<file path="config.mk">
export PLATFORM = asap7
export DESIGN_NAME = iht_inv
export DESIGN_NICKNAME = d
export VERILOG_FILES = /design/src/rtl/ht_pkg.sv /design/src/rtl/iht_butterfly.sv /design/src/rtl/iht_inv.sv
export SDC_FILE = /design/constraint.sdc
export NUM_CORES = 1
export LEC_CHECK = 0
export BUFFER_PORTS_ARGS = -buffer_cell BUFx2_ASAP7_75t_R
export CAP_MARGIN = 20
export CORE_ASPECT_RATIO = 1.2
export CORE_MARGIN = 2.5
export CORE_UTILIZATION = 30
export CORNER = WC
export DETAILED_ROUTE_END_ITERATION = 10
export PLACE_DENSITY_LB_ADDON = 0.25
export SLEW_MARGIN = 20
export SYNTH_ARGS = -nofsm -noshare
export SYNTH_HDL_FRONTEND = slang
export SYNTH_SLANG_ARGS = --single-unit
</file>
<file path="constraint.sdc">
# times in ps, capacitances in fF
create_clock -name clk -period 1210 [get_ports clk]
set_input_delay 181.5 -clock clk [delete_from_list [all_inputs] [get_ports clk]]
set_output_delay 181.5 -clock clk [all_outputs]
set_load 1 [all_outputs]
</file>
<file path="src/rtl/ht_pkg.sv">
// Shared definitions for the integer Haar transform pair (ht / iht_inv).
// Holds the controller state encoding and stage-counter sizing.
package ht_pkg;

    typedef enum logic [1:0] {
        IDLE,
        RUN,
        DONE
    } state_t;

    function automatic int cnt_w(input int iw);
        return (iw > 1) ? $clog2(iw) : 1;
    endfunction

endpackage

</file>
<file path="src/rtl/iht_butterfly.sv">
// One inverse lifting step: recovers the sample pair (a, b)
// from a smooth/detail pair (s, d), modulo 2**width.
module iht_butterfly #(
    parameter int width = 8
) (
    input  logic [width-1:0] s,
    input  logic [width-1:0] d,
    output logic [width-1:0] a,
    output logic [width-1:0] b
);

    logic [width-1:0] d_half;

    assign d_half = $unsigned($signed(d) >>> 1);
    assign b      = s - d_half;
    assign a      = d + b;

endmodule

</file>
<file path="src/rtl/iht_inv.sv">
// Iterative inverse integer Haar transform, one lifting stage per
// clock, from Mallat-ordered coefficients back to samples.
module iht_inv
    import ht_pkg::*;
#(
    parameter int index       = 8,
    parameter int width       = 8,
    parameter int index_width = 3
) (
    input  logic             clk,
    input  logic             rst,
    input  logic             start,
    input  logic [width-1:0] indata  [0:index-1],
    output logic [width-1:0] outdata [0:index-1],
    output logic             busy,
    output logic             over
);

    localparam int HALF = index / 2;
    localparam int CW   = cnt_w(index_width);
    localparam logic [CW-1:0] LAST = CW'(index_width - 1);

    state_t           state;
    logic [CW-1:0]    cnt;
    logic [width-1:0] wrk  [0:index-1];
    logic [width-1:0] nxt  [0:index-1];
    logic [width-1:0] s_in [0:HALF-1];
    logic [width-1:0] d_in [0:HALF-1];
    logic [width-1:0] a_o  [0:HALF-1];
    logic [width-1:0] b_o  [0:HALF-1];

    for (genvar g = 0; g < HALF; g++) begin : g_bfly
        iht_butterfly #(.width(width)) u_bfly (
            .s(s_in[g]),
            .d(d_in[g]),
            .a(a_o[g]),
            .b(b_o[g])
        );
    end

    // Stage cnt works on L = 2 << cnt; pairs are (i, i + L/2).
    always_comb begin
        for (int i = 0; i < HALF; i++) begin
            s_in[i] = wrk[i];
            d_in[i] = wrk[i+HALF];
        end
        for (int k = 0; k < index_width; k++) begin
            if (cnt == CW'(k)) begin
                for (int i = 0; i < (1 << k); i++) begin
                    s_in[i] = wrk[i];
                    d_in[i] = wrk[i+(1<<k)];
                end
            end
        end
    end

    always_comb begin
        nxt = wrk;
        for (int k = 0; k < index_width; k++) begin
            if (cnt == CW'(k)) begin
                for (int i = 0; i < (1 << k); i++) begin
                    nxt[2*i]   = a_o[i];
                    nxt[2*i+1] = b_o[i];
                end
            end
        end
    end

    always_ff @(posedge clk) begin
        if (rst) begin
            state <= IDLE;
            cnt   <= '0;
            busy  <= 1'b0;
            over  <= 1'b0;
            for (int i = 0; i < index; i++) begin
                wrk[i]     <= '0;
                outdata[i] <= '0;
            end
        end else begin
            unique case (state)
                IDLE: begin
                    over <= 1'b0;
                    if (start) begin
                        wrk   <= indata;
                        cnt   <= '0;
                        busy  <= 1'b1;
                        state <= RUN;
                    end
                end
                RUN: begin
                    wrk <= nxt;
                    if (cnt == LAST) begin
                        outdata <= nxt;
                        cnt     <= '0;
                        busy    <= 1'b0;
                        over    <= 1'b1;
                        state   <= DONE;
                    end else begin
                        cnt <= cnt + 1'b1;
                    end
                end
                DONE: begin
                    over  <= 1'b0;
                    state <= IDLE;
                end
                default: state <= IDLE;
            endcase
        end
    end

endmodule

</file>
[Word-level counts from Yosys, hierarchy flattened]
Index checks and enable logic that the tools add are counted.
Cells by class
  multiplexer cells: 19
  equal/unequal tests: 6
  reduce and logical (&&, ||, !) cells: 10
  $add $sub $neg: 9
Operators by type and width (number)
  2-to-1 mux 64 bit: 2
  one-hot mux 64 bit (2 select lines): 1
  2-to-1 mux 32 bit: 2
  adder 8 bit: 4
  2-to-1 mux 16 bit: 2
  subtractor 8 bit: 4
  2-to-1 mux 2 bit: 4
  2-to-1 mux 8 bit: 1
  one-hot mux 2 bit (2 select lines): 2
  AND reduction 2 bit: 4
  == test 2 x 1 -> 1 bit, second input constant: 2
  == test 2 bit, second input constant: 2
  zero test 2 bit: 2
  inequality test 2 bit, second input constant: 2
  one-hot mux 1 bit (2 select lines): 2
  nonzero test 2 bit: 2
  2-to-1 mux 1 bit: 3
  AND reduction 3 bit: 1
  adder 2 x 1 -> 2 bit, second input constant: 1
  OR reduction 2 bit: 1
Word-level totals
  input bits: 67
  logic and storage cells: 64
  bits in registers: 134
  output and inout port bits: 66

[Longest topological paths before layout]
Gate-level depths: netlist of the first run.
  depth in word-level cells: 10
  mapped depth: 20
  depth with buffers taken out: 17

[Hierarchy]
From an unflattened synthesis of the first run, not the netlist that was laid out.
Unflattened totals
  cell total of the unflattened synthesis: 1152
  area, all modules: 138.437 sq um
By module, submodules not included
  iht_inv: area an instance 100.412 sq um, seq. area each 39.074 sq um, cells each 832, instances 1
  iht_butterfly: area an instance 9.506 sq um, seq. area each 0.000 sq um, cells each 80, instances 4

[Worst setup path after synthesis of the first run]
No wires, ideal clock.
  path type: register to register
  start: register cnt[1]
  end: register wrk (netlist bit s_in[14])
  clock period less this slack: 1034.9 ps
  path slack: 175.1 ps
  setup time: 8.5 ps
  data required time: 1201.5 ps
  cell stages (with the launch flop): 20
  arrival: 1026.4 ps
  buffers on the path: 4
  path through: DFFHQNx1 > BUFx6f > NAND2x1 > BUFx2 > BUFx2 > AO21x1 > INVx1 > FAx1 > FAx1 > FAx1 > INVx1 > FAx1 > FAx1 > FAx1 > XOR2x2 > XNOR2x2 > AO21x1 > OR2x2 > OA211x2 > BUFx2
On the way
  word-level cells in the longest chain between the ends: 8
  elaborated cells on any way between the ends: 9
  those cells by class: 2 x add/sub; 2 x eq/ne; 5 x mux
Ends and longest elaborated chain
  start, declared: RTL line iht_inv.sv:24  | logic [CW-1:0] cnt;
  start signal, assigned: RTL line iht_inv.sv:99  | cnt <= cnt + 1'b1;
  == test 2 x 1 -> 1 bit: RTL line iht_inv.sv:48, iht_inv.sv:60
  2-to-1 mux 16 bit: RTL line iht_inv.sv:48  | if (cnt == CW'(k)) begin
  2-to-1 mux 32 bit: RTL line iht_inv.sv:48
  subtractor 8 bit: RTL line iht_butterfly.sv:15  | assign b = s - d_half;
  adder 8 bit: RTL line iht_butterfly.sv:16  | assign a = d + b;
  2-to-1 mux 32 bit: RTL line iht_inv.sv:60  | if (cnt == CW'(k)) begin
  2-to-1 mux 64 bit *: RTL line iht_inv.sv:60
  one-hot mux 64 bit (2 select lines) *: RTL line iht_inv.sv:80  | unique case (state)
  end signal, assigned: RTL line iht_inv.sv:84  | wrk <= indata;
  end signal, assigned: RTL line iht_inv.sv:91  | wrk <= nxt;
  end, declared: RTL line iht_inv.sv:25  | logic [width-1:0] wrk [0:index-1];
Mark *: on every way between the ends. The rest lies on a longest branch, timed or not.
A chain may end at the register's enable or synchronous reset.

[Final worst setup path of the first run]
  start: register cnt[0]
  end: register wrk (netlist bit s_in[14])
Same word-level chain as after synthesis.

==> metrics.md, run 1 <==
| Metric | Value |
|---|---|
| Status | `completed` |
| Total GRT Usage | `under 10%` |
| Synth Cell Area | `roughly 120 um^2` |
| GP Congestion | `roughly 0.55` |
| Residual DRC | `0` |
| Fillers | `just under 2000` |
| TritonCTS clock tree | `done` |
| Post-DRT Antenna Nets | `0` |
| Die height | `26.8 um` |
| First-pass GRT wire length | `between 4 and 5 mm` |
| Worst Clk Skew | `12.4 ps` |
| CP max FO | `19` |
| Mapped Cells | `950` |
| Min-Delay Path Class | `reg2reg` |
| Cell Pwr Density | `roughly 3700 nW/um^2` |
| Final wirelength | `between 3 and 4 mm` |
| Die width | `about 23 um` |
| Critical Path Slowest Stage Cell | `FAx1` |
| Maximum vdd ir drop | `1.32 mV` |
| Worst relative slew slack | `between 20 and 30%` |
| Synthesized area per cell | `about 0.13 um^2` |
| Critical path required time | `between 1000 and 1500 ps` |
| Detailed Place HPWL | `around 2.6 mm` |
| Multi-input gate area | `between 60 and 70 um^2` |
| Root Driver | `BUFx8` |
| Layout net count | `1115` |
| Row count | `80` |
| Fmax achieved | `0.971 GHz` |
| Yosys top cell area share | `around 33%` |
| Area growth syn-to-layout | `12.6%` |
| Clock slew at reported path FFs | `approximately 18 ps` |
| Post-CTS setup buffer count | `0` |
| Most frequent cells after synthesis | `163 x INVx1, 134 x DFFHQNx1, 98 x BUFx2, 66 x AO21x1, 59 x OA21x2` |
| Worst path bufs/invs | `3` |
| Most frequent cell after synthesis | `INVx1` |
| Final Cell Area | `~130 um^2` |
| CP Capture Type | `flop` |
| Crit start category | `flop` |
| CTS H-tree depth | `4` |
| Setup-failing EPs final | `0` |
| Period utilisation layout | `85.1%` |
| IO buf count | `approximately 130` |
| CP cell instances | `INVx2, NAND2x1, BUFx2, AO21x1, FAx1, FAx1, INVx1, FAx1, FAx1, FAx1, XOR2x2, XNOR2x2, AO21x1, OR2x2, OA211x2` |
| Sequential fraction of the synthesis area | `32.8%` |
| Post-DP Area | `between 100 and 150 um^2` |
| Grt ovf | `0` |
| Finished Layout Cells | `1183` |
| Crit-path max cell delay | `between 150 and 200 ps` |
| Placed insts | `1151` |
| Vias in the first global route | `around 7700` |
| RSZ-0062 raised after global routing | `false` |
| Final hold vios | `0` |
| WS Path Type | `reg2reg` |
| Initial Utilization | `between 30 and 40%` |
| Cell mode on critical path | `FAx1` |
| Post-synth net total | `~1100` |
| TNS Setup | `0 ps` |
| Share of cells above drive strength 1 | `about two fifths` |
| Vias | `between 8000 and 9000` |
| Largest area contributor in the netlist | `DFFHQNx1` |
| Max-cap viol count | `0` |
| Crit path DAT | `roughly 1100 ps` |
| Pre-Repair DR Iteration Count | `4` |
| Main synth FF type | `DFFHQNx1` |
| Core ar. | `approximately 400 um^2` |
| Vias/cell | `7.04` |
| LEAKAGE | `~1600 nW` |
| CP delay by family, top | `adder cells` |
| Hold-fix buffers, CTS | `0` |
| Number of synthesis warnings | `1` |
| CTS buffer count | `17` |
| Resize count post-CTS | `0` |
| Die area | `around 620 um^2` |
| FF+latch count, synth | `134` |
| FF/Latch Area | `about 39 um^2` |
| Yosys cell types | `38` |
| Detailed Route Iter0 Violations | `roughly 190` |
| Tmin final | `a little over 1000 ps` |
| Area contributors post-synth | `DFFHQNx1 33%, FAx1 6.5%, BUFx2 6.0%` |
| Worst-Skew Late Latency | `approximately 120 ps` |
| Hold Worst Slack | `78.2 ps` |
| Worst-margin pin slew | `around 230 ps` |
| Slew Viols, Final | `0` |
| Ant diodes | `0` |
| Io pins | `133` |
| Drt wl/cell | `2.85 um` |
| Post-synth ARST share | `0%` |
| Largest net degree at the start of global routing | `47` |
| Clock Path Buffers | `2` |
| Sink Count | `approximately 130` |
registers in the layout, summed over array words and instances (netlist names):
register  cells
busy          1
cnt           2
outdata      64
over          1
s_in         32
state         2
wrk          32
worst paths after layout:
kind	to	startpoint	slack, ps	depth (start not counted)
worst min register to register	wrk[31]$_SDFFE_PP0P_	wrk[31]$_SDFFE_PP0P_	78	1
worst min-delay path	wrk[31]$_SDFFE_PP0P_	wrk[31]$_SDFFE_PP0P_	78	1
worst max-delay path	s_in[14]$_SDFFE_PP0P_	cnt[0]$_SDFFE_PP0P_	180	15
worst max register to register	s_in[14]$_SDFFE_PP0P_	cnt[0]$_SDFFE_PP0P_	180	15
report_power, final:
part | total [mW] | leakage, nW | internal [mW] | switching, mW
registers | 0.128 | 357 | 0.118 | 0.0102
logic | 0.220 | 1090 | 0.111 | 0.108
clock network | 0.147 | 159 | 0.0972 | 0.0497
total | 0.495 | 1600 | 0.326 | 0.168
worst register-to-register path, stage by stage (launching register included):
cell and delay (ps):
DFFHQNx1 84, INVx2 55, NAND2x1 51, BUFx2 83
AO21x1 81, FAx1 172, FAx1 70, INVx1 41
FAx1 50, FAx1 51, FAx1 55, XOR2x2 48
XNOR2x2 52, AO21x1 34, OR2x2 36, OA211x2 53
per-layer routing:
layer / track usage [%] / wire [um]
M4: 3.32 / 333
M2: 13.0 / 1250
M7: 0 / 0
M3: 13.4 / 1680
M6: 0 / 0
M5: 1.74 / 110
area by class of cell:
type | count | share of cell area (%)
clock buffer | 25 | 5.16
clock inverter | 7 | 0.467
inverter | 164 | 5.37
multi-input combinational | 550 | 48.6
sequential | 134 | 29.1
tap | 160 | 3.48
timing repair buffer | 143 | 7.83
logic make-up (layout without fill, tap and decap cells):
kind of cell,Yosys count,after routing,synth area share (%)
AOI/OAI and AO/OA,279,279,28.0
xor gates and xnor gates,39,39,5.29
adders and majority gates,52,52,8.06
buffers and inverters,266,339,12.5
DFF,134,134,32.8
and+or+nand+nor,180,180,13.4
metrics by stage:
step	util [%]	power, mW	worst slack, ps
after floorplan	-	0.323	175
after global routing	34.2	0.512	137
final	34.2	0.495	180
after detailed placement	32.3	0.352	189
after CTS	34.2	0.499	182
after global placement	32.3	0.352	197
placed cells by master, fill, tap and decap left out, types with 3 or more instances in the layout:
master,instances
INVx3,3
NOR2x1,33
OAI22x1,8
AOI211x1,11
AO211x2,5
FAx1,38
OR2x2,9
XNOR2x1,3
MAJx2,14
DFFHQNx1,134
AOI21x1,32
BUFx4f,4
AO221x1,9
AO21x1,66
BUFx16f,16
AND3x1,30
AND2x2,35
XOR2x2,8
AOI22x1,5
OA21x2,59
INVx5,4
INVx1,162
OA211x2,50
XNOR2x2,28
BUFx2,141
OA222x2,20
OR3x1,19
NAND2x1,50
OAI21x1,4
(Power assumes the default switching activity.)
==> run 2: changes to the inputs <==
- PLACE_DENSITY: unset -> 0.51
- PLACE_DENSITY_LB_ADDON: 0.25 -> unset
==> run 2 against run 1 <==
Register-to-register slack improved by 11 ps. Via count increased by 1.0%. Cell count is essentially flat. Total power grew 0.98%.
==> metrics.md, run 2 (synthesized netlist as in run 1, its figures left out) <==
| Metric | Value |
|---|---|
| Status | `completed` |
| Post-DRT Antenna Nets | `0 (unchanged)` |
| Largest net degree at the start of global routing | `46 (-2.1%)` |
| Worst reg2reg path depth | `15 (unchanged)` |
| WS Path Type | `reg2reg` |
| Tmin final | `1018 ps (-11.0 ps)` |
| Drt wl/cell | `2.89 um (+1.2%)` |
| GP Congestion | `0.545 (-1.0%)` |
| Grt ovf | `0 (unchanged)` |
| Die height | `26.8 um (unchanged)` |
| TritonCTS clock tree | `done` |
| CP max FO | `19 (unchanged)` |
| Die area | `622 um^2 (unchanged)` |
| Slew Viols, Final | `0 (unchanged)` |
| Core ar. | `392 um^2 (unchanged)` |
| Hold-fix buffers, CTS | `0 (unchanged)` |
| CP cell instances | `INVx2, NAND2x1, BUFx2, AO21x1, FAx1, FAx1, INVx1, FAx1, FAx1, FAx1, XOR2x2, XNOR2x2, AO21x1, OR2x2, OA211x2` |
| Worst-margin pin slew | `231 ps (+1.84 ps)` |
| Placed insts | `1152 (+0.087%)` |
| CP Capture Type | `flop` |
| Max reg flops | `64 (unchanged)` |
| Vias in the first global route | `7717 (-0.052%)` |
| Vias | `8410 (+1.0%)` |
| Hold Crit Depth | `1 (unchanged)` |
| Worst Clk Skew | `10.5 ps (-1.88 ps)` |
| Worst-Skew Late Latency | `115 ps (about the same)` |
| Row count | `80 (unchanged)` |
| Detailed Route Iter0 Violations | `183 (-3.2%)` |
| Cell Pwr Density | `3720 nW/um^2 (+0.75%)` |
| Area growth syn-to-layout | `12.9%` |
| Finished Layout Cells | `1184 (+0.085%)` |
| Io pins | `133 (unchanged)` |
| Layout net count | `1116 (+0.090%)` |
| LEAKAGE | `1610 nW (+0.55%)` |
| WP depth | `15 (unchanged)` |
| Crit path DAT | `1125 ps (-3 ps)` |
| Post-CTS setup buffer count | `0 (unchanged)` |
| CTS H-tree depth | `4 (unchanged)` |
| TNS Setup | `0 ps (unchanged)` |
| Worst relative slew slack | `27.8% (-0.57 points)` |
| Pre-Repair DR Iteration Count | `4 (unchanged)` |
| Detailed Place HPWL | `2.63 mm (about the same)` |
| Critical Path Slowest Stage Cell | `FAx1` |
| Residual DRC | `0 (unchanged)` |
| Max-cap viol count | `0 (unchanged)` |
| Critical path required time | `1317 ps (+8 ps)` |
| Total GRT Usage | `6.54% (+0.078 points)` |
| Most frequent cells in the layout | `162 x INVx1, 140 x BUFx2, 134 x DFFHQNx1` |
| Worst path bufs/invs | `3 (unchanged)` |
| RSZ-0062 raised after global routing | `false` |
| Die width | `23.2 um (unchanged)` |
| CTS buffer count | `17 (unchanged)` |
| Min-Delay Path Class | `reg2reg` |
| Clock Path Buffers | `2 (unchanged)` |
| IO buf count | `132 (unchanged)` |
| Vias/cell | `7.10 (+0.94%)` |
| Clock slew at reported path FFs | `19 ps (about the same)` |
| Commonest non-fill, non-tap cell in the layout | `INVx1` |
| Crit-path max cell delay | `170 ps (about the same)` |
| Period utilisation layout | `84.2% (-0.91 points)` |
| Final wirelength | `3.42 mm (+1.3%)` |
| Largest reg by FF count | `outdata` |
| First-pass GRT wire length | `4.93 mm (+1.3%)` |
| Cell mode on critical path | `FAx1` |
| Setup-failing EPs final | `0 (unchanged)` |
| Fmax achieved | `0.982 GHz (+1.1%)` |
| Final hold vios | `0 (unchanged)` |
| Share of cells above drive strength 1 | `40.5% (+0.058 points)` |
| Root Driver | `BUFx8` |
| Initial Utilization | `30.4% (unchanged)` |
| Ant diodes | `0 (unchanged)` |
| Resize count post-CTS | `0 (unchanged)` |
| CP delay by family, top | `adder cells` |
| Maximum vdd ir drop | `1.20 mV (-9.7%)` |
| Sink Count | `134 (unchanged)` |
| Crit start category | `flop` |
[run 2: power breakdown]
| group | switching, mW | leakage [nW] | total [mW] | internal, mW |
|---|---|---|---|---|
| sequential | 0.0101 | 357 | 0.128 | 0.118 |
| combinational | 0.108 | 1090 | 0.220 | 0.111 |
| clock | 0.0526 | 166 | 0.152 | 0.0994 |
[run 2: final timing paths]
check / from / to / slack, ps
worst max-delay path: cnt[0]$_SDFFE_PP0P_ / s_in[14]$_SDFFE_PP0P_ / 192
worst min-delay path: wrk[31]$_SDFFE_PP0P_ / wrk[31]$_SDFFE_PP0P_ / 79
worst min register to register: wrk[31]$_SDFFE_PP0P_ / wrk[31]$_SDFFE_PP0P_ / 79
worst max register to register: cnt[0]$_SDFFE_PP0P_ / s_in[14]$_SDFFE_PP0P_ / 192
[run 2: metrics by stage]
step	instance area, um^2	worst slack, ps	total power, mW	util, %	hold WS (ps)
3_3_place_gp	127	219	0.352	32.3	77.7
4_1_cts	134	196	0.504	34.3	79.1
6_report	134	192	0.500	34.3	78.5
3_5_place_dp	127	201	0.352	32.3	78.1
5_1_grt	134	161	0.517	34.3	81.4
2_1_floorplan	119	175	0.323	-	73.7
[run 2: metal layers]
metal	part of all wire [%]	vias up	global-route usage [%]	wire length, um
M3	51	416	13.9	1760
M5	3.5	2	1.97	119
M2	36	4742	13.1	1240
M4	8.9	92	2.77	304
M7	0	-	0	0
M1	-	3158	-	-
M6	0	0	0	0
[run 2: layout make-up]
cell class              count  area (um^2)
clock buffers              22         6.85
fillers                  1907          257
flip-flops and latches    134         39.1
repair buffers            144         10.6
multi-input cells         550         65.2
clock inverters            10        0.948
well taps                 160         4.67
inverters                 164         7.20
==> run 3: changes to the inputs <==
- ABC_AREA: unset -> 1
- clock period: 1210 -> 1050 ps (I/O delays scaled with it)
==> run 3 against run 2 <==
Synthesized cell count increased by 14%. Critical path depth unchanged. Critical path type unchanged. Flip-flop and latch count unchanged. Non-clock buffer count rose by 5. Wire length up 4.6%.
==> metrics.md, run 3 <==
| Metric | Value |
|---|---|
| Commonest non-fill, non-tap cell in the layout | `INVx1` |
| TNS Setup | `0 ps (unchanged)` |
| Most frequent cells in the layout | `200 x INVx1, 147 x BUFx2, 135 x AO21x1` |
| Yosys cell types | `31 (-18%)` |
| Pre-Repair DR Iteration Count | `4 (unchanged)` |
| Post-synth ARST share | `0% (unchanged)` |
| Psw | `0.201 mW (+18%)` |
| Die height | `27.5 um (+2.3%)` |
| Clock slew at reported path FFs | `18 ps (about the same)` |
| Cell Pwr Density | `4160 nW/um^2 (+12%)` |
| Resize count post-CTS | `0 (unchanged)` |
| Max-cap viol count | `0 (unchanged)` |
| GP Congestion | `0.553 (+1.4%)` |
| Largest net degree at the start of global routing | `62 (+35%)` |
| Worst-Skew Late Latency | `116 ps (about the same)` |
| TritonCTS clock tree | `done` |
| Slew Viols, Final | `0 (unchanged)` |
| Maximum vdd ir drop | `1.42 mV (+19%)` |
| Sw frac | `34.0% (-0.095 points)` |
| Sequential share of power | `24.4% (-1.2 points)` |
| Final wirelength | `3.58 mm (+4.6%)` |
| IO buf count | `132 (unchanged)` |
| Fmax achieved | `1.04 GHz (+5.9%)` |
| Post-DRT Antenna Nets | `0 (unchanged)` |
| Period utilisation layout | `91.6% (+7.4 points)` |
| Worst relative slew slack | `28.8% (+0.94 points)` |
| Max reg flops | `64 (unchanged)` |
| Mapped Cells | `1083 (+14%)` |
| Largest area contributor in the netlist | `DFFHQNx1` |
| Final hold vios | `0 (unchanged)` |
| Critical path required time | `1134 ps (-182 ps)` |
| Grt ovf | `0 (unchanged)` |
| Vias in the first global route | `8540 (+11%)` |
| Sequential fraction of the synthesis area | `31.0% (-1.8 points)` |
| Detailed Route Iter0 Violations | `168 (-8.2%)` |
| Worst Clk Skew | `10.4 ps (-0.151 ps)` |
| Initial Utilization | `30.6% (+0.18 points)` |
| Total GRT Usage | `6.59% (+0.045 points)` |
| Fillers | `2033 (+6.6%)` |
| Placed insts | `1280 (+11%)` |
| Tmin final | `962 ps (-56.7 ps)` |
| Yosys top cell area share | `31.0% (-1.8 points)` |
| Crit start category | `flop` |
| Synth Cell Area | `126 um^2 (+5.9%)` |
| Die width | `23.7 um (+2.3%)` |
| Hold-fix buffers, CTS | `0 (unchanged)` |
| First-pass GRT wire length | `5.22 mm (+5.8%)` |
| Drt wl/cell | `2.72 um (-5.8%)` |
| CP max FO | `15 (-4)` |
| Root Driver | `BUFx8` |
| Layout net count | `1242 (+11%)` |
| Most frequent cells after synthesis | `202 x INVx1, 136 x AO21x1, 134 x DFFHQNx1, 112 x BUFx2, 70 x NOR2x1` |
| Share of cells above drive strength 1 | `33.7% (-6.8 points)` |
| Io pins | `133 (unchanged)` |
| Crit path DAT | `1046 ps (-79 ps)` |
| Overall Power | `0.592 mW (+18%)` |
| WS Path Type | `reg2reg` |
| Clock Path Buffers | `2 (unchanged)` |
| Clk pwr share | `34.2% (+3.8 points)` |
| Min-Delay Path Class | `in2reg` |
| Area contributors post-synth | `DFFHQNx1 31%, AO21x1 9.4%, INVx1 7.0%` |
| Core ar. | `412 um^2 (+5.2%)` |
| LEAKAGE | `1790 nW (+11%)` |
| Vias/cell | `6.92 (-2.6%)` |
| Post-synth net total | `1188 (+13%)` |
| Setup-failing EPs final | `0 (unchanged)` |
| Residual DRC | `0 (unchanged)` |
| Vias | `9094 (+8.1%)` |
| FF+latch count, synth | `134 (unchanged)` |
| Number of synthesis warnings | `1 (unchanged)` |
| Status | `completed` |
| Finished Layout Cells | `1314 (+11%)` |
| Row count | `82 (+2.5%)` |
| Post-CTS setup buffer count | `0 (unchanged)` |
| CTS H-tree depth | `4 (unchanged)` |
| Combinational share of power | `41.4% (-2.5 points)` |
| Final WS setup | `88.3 ps (-103 ps)` |
| CTS buffer count | `17 (unchanged)` |
| Main synth FF type | `DFFHQNx1` |
| Worst-margin pin slew | `228 ps (-3.01 ps)` |
| RSZ-0062 raised after global routing | `false` |
| Die area | `651 um^2 (+4.7%)` |
| Sink Count | `134 (unchanged)` |
| Internal Power | `0.389 mW (+19%)` |
| CP Capture Type | `flop` |
| Largest reg by FF count | `outdata` |
| Ant diodes | `0 (unchanged)` |
| Area growth syn-to-layout | `13.0% (about the same)` |
| Setup WS pre-CTS | `88.0 ps (-113 ps)` |
| Synthesized area per cell | `0.116 um^2 (-7.1%)` |
| Detailed Place HPWL | `2.78 mm (+6.0%)` |
| Most frequent cell after synthesis | `INVx1` |
[run 3: cell count changes in the layout (fill, tap and decap cells not counted), moves of 20 or more]
| cell | delta |
|---|---|
| AO22x1 | +31 |
| XNOR2x2 | -24 |
| NOR2x1 | +37 |
| INVx1 | +38 |
| OA222x2 | -20 |
| AO21x1 | +69 |
| AND3x1 | -26 |
| OAI21x1 | +21 |
[run 3: power groups by stage]
stage | combinational, mW | clock [mW] | sequential, mW
final | 0.245 | 0.202 | 0.144
after global routing | 0.259 | 0.209 | 0.145
after CTS | 0.248 | 0.204 | 0.144
after detailed placement | 0.247 | 0 | 0.148
after global placement | 0.246 | 0 | 0.148
after floorplan | 0.219 | 0 | 0.146
[run 3: worst max-delay path, stage by stage, from the launching register on]
cell and delay [ps]:
DFFHQNx1 114, INVx2 37, NAND2x2 39, BUFx2 89, NOR2x1 33, AO21x1 63
FAx1 146, FAx1 65, INVx1 43, FAx1 50, FAx1 50, FAx1 54
XOR2x2 51, OA21x2 39, AO21x1 36, AOI21x1 18
[run 3: cells by family after synthesis]
family | Yosys count | synth area share [%]
AOI/OAI and AO/OA | 363 | 30.3
DFF | 134 | 31.0
and+or+nand+nor | 196 | 14.3
xor gates and xnor gates | 28 | 3.59
adders and majority gates | 43 | 6.67
buffers and inverters | 319 | 14.1
[run 3: worst paths after layout]
check	start	to	slack [ps]	depth (start not counted)
setup / recovery	cnt[0]$_SDFFE_PP0P_	s_in[14]$_SDFFE_PP0P_	88	15
hold / removal	indata[62]	s_in[30]$_SDFFE_PP0P_	78	3
setup reg to reg	cnt[0]$_SDFFE_PP0P_	s_in[14]$_SDFFE_PP0P_	88	15
hold reg to reg	outdata[35]$_SDFFE_PP0P_	outdata[35]$_SDFFE_PP0P_	99	2
[run 3: final cells by class]
class | instances | area (um^2) | share of cell area [%]
clock inverter | 3 | 0.248 | 0.174
clock buffer | 29 | 8.85 | 6.21
tap | 164 | 4.78 | 3.36
inverter | 205 | 9.08 | 6.38
timing repair buffer | 149 | 11.1 | 7.78
sequential | 134 | 39.1 | 27.4
multi-input combinational | 630 | 69.3 | 48.7
[run 3: metal layers]
layer  wire length, um  part of all wire [%]  up-vias  global-route usage (%)
M7                   0                     0        -                       0
M5                 108                   3.0        0                    1.65
M1                   -                     -     3464                       -
M3                1780                    50      415                    13.5
M4                 313                   8.8       81                    3.24
M6                   0                     0        0                       0
M2                1380                    39     5134                    13.6
[run 3: per-stage QoR]
stage	util (%)	hold WS, ps	area, um^2
4_1_cts	34.4	75.0	142
5_1_grt	34.5	73.1	142
3_5_place_dp	32.2	98.8	133
3_3_place_gp	32.2	99.1	133
2_1_floorplan	-	95.2	126
6_report	34.5	77.9	142
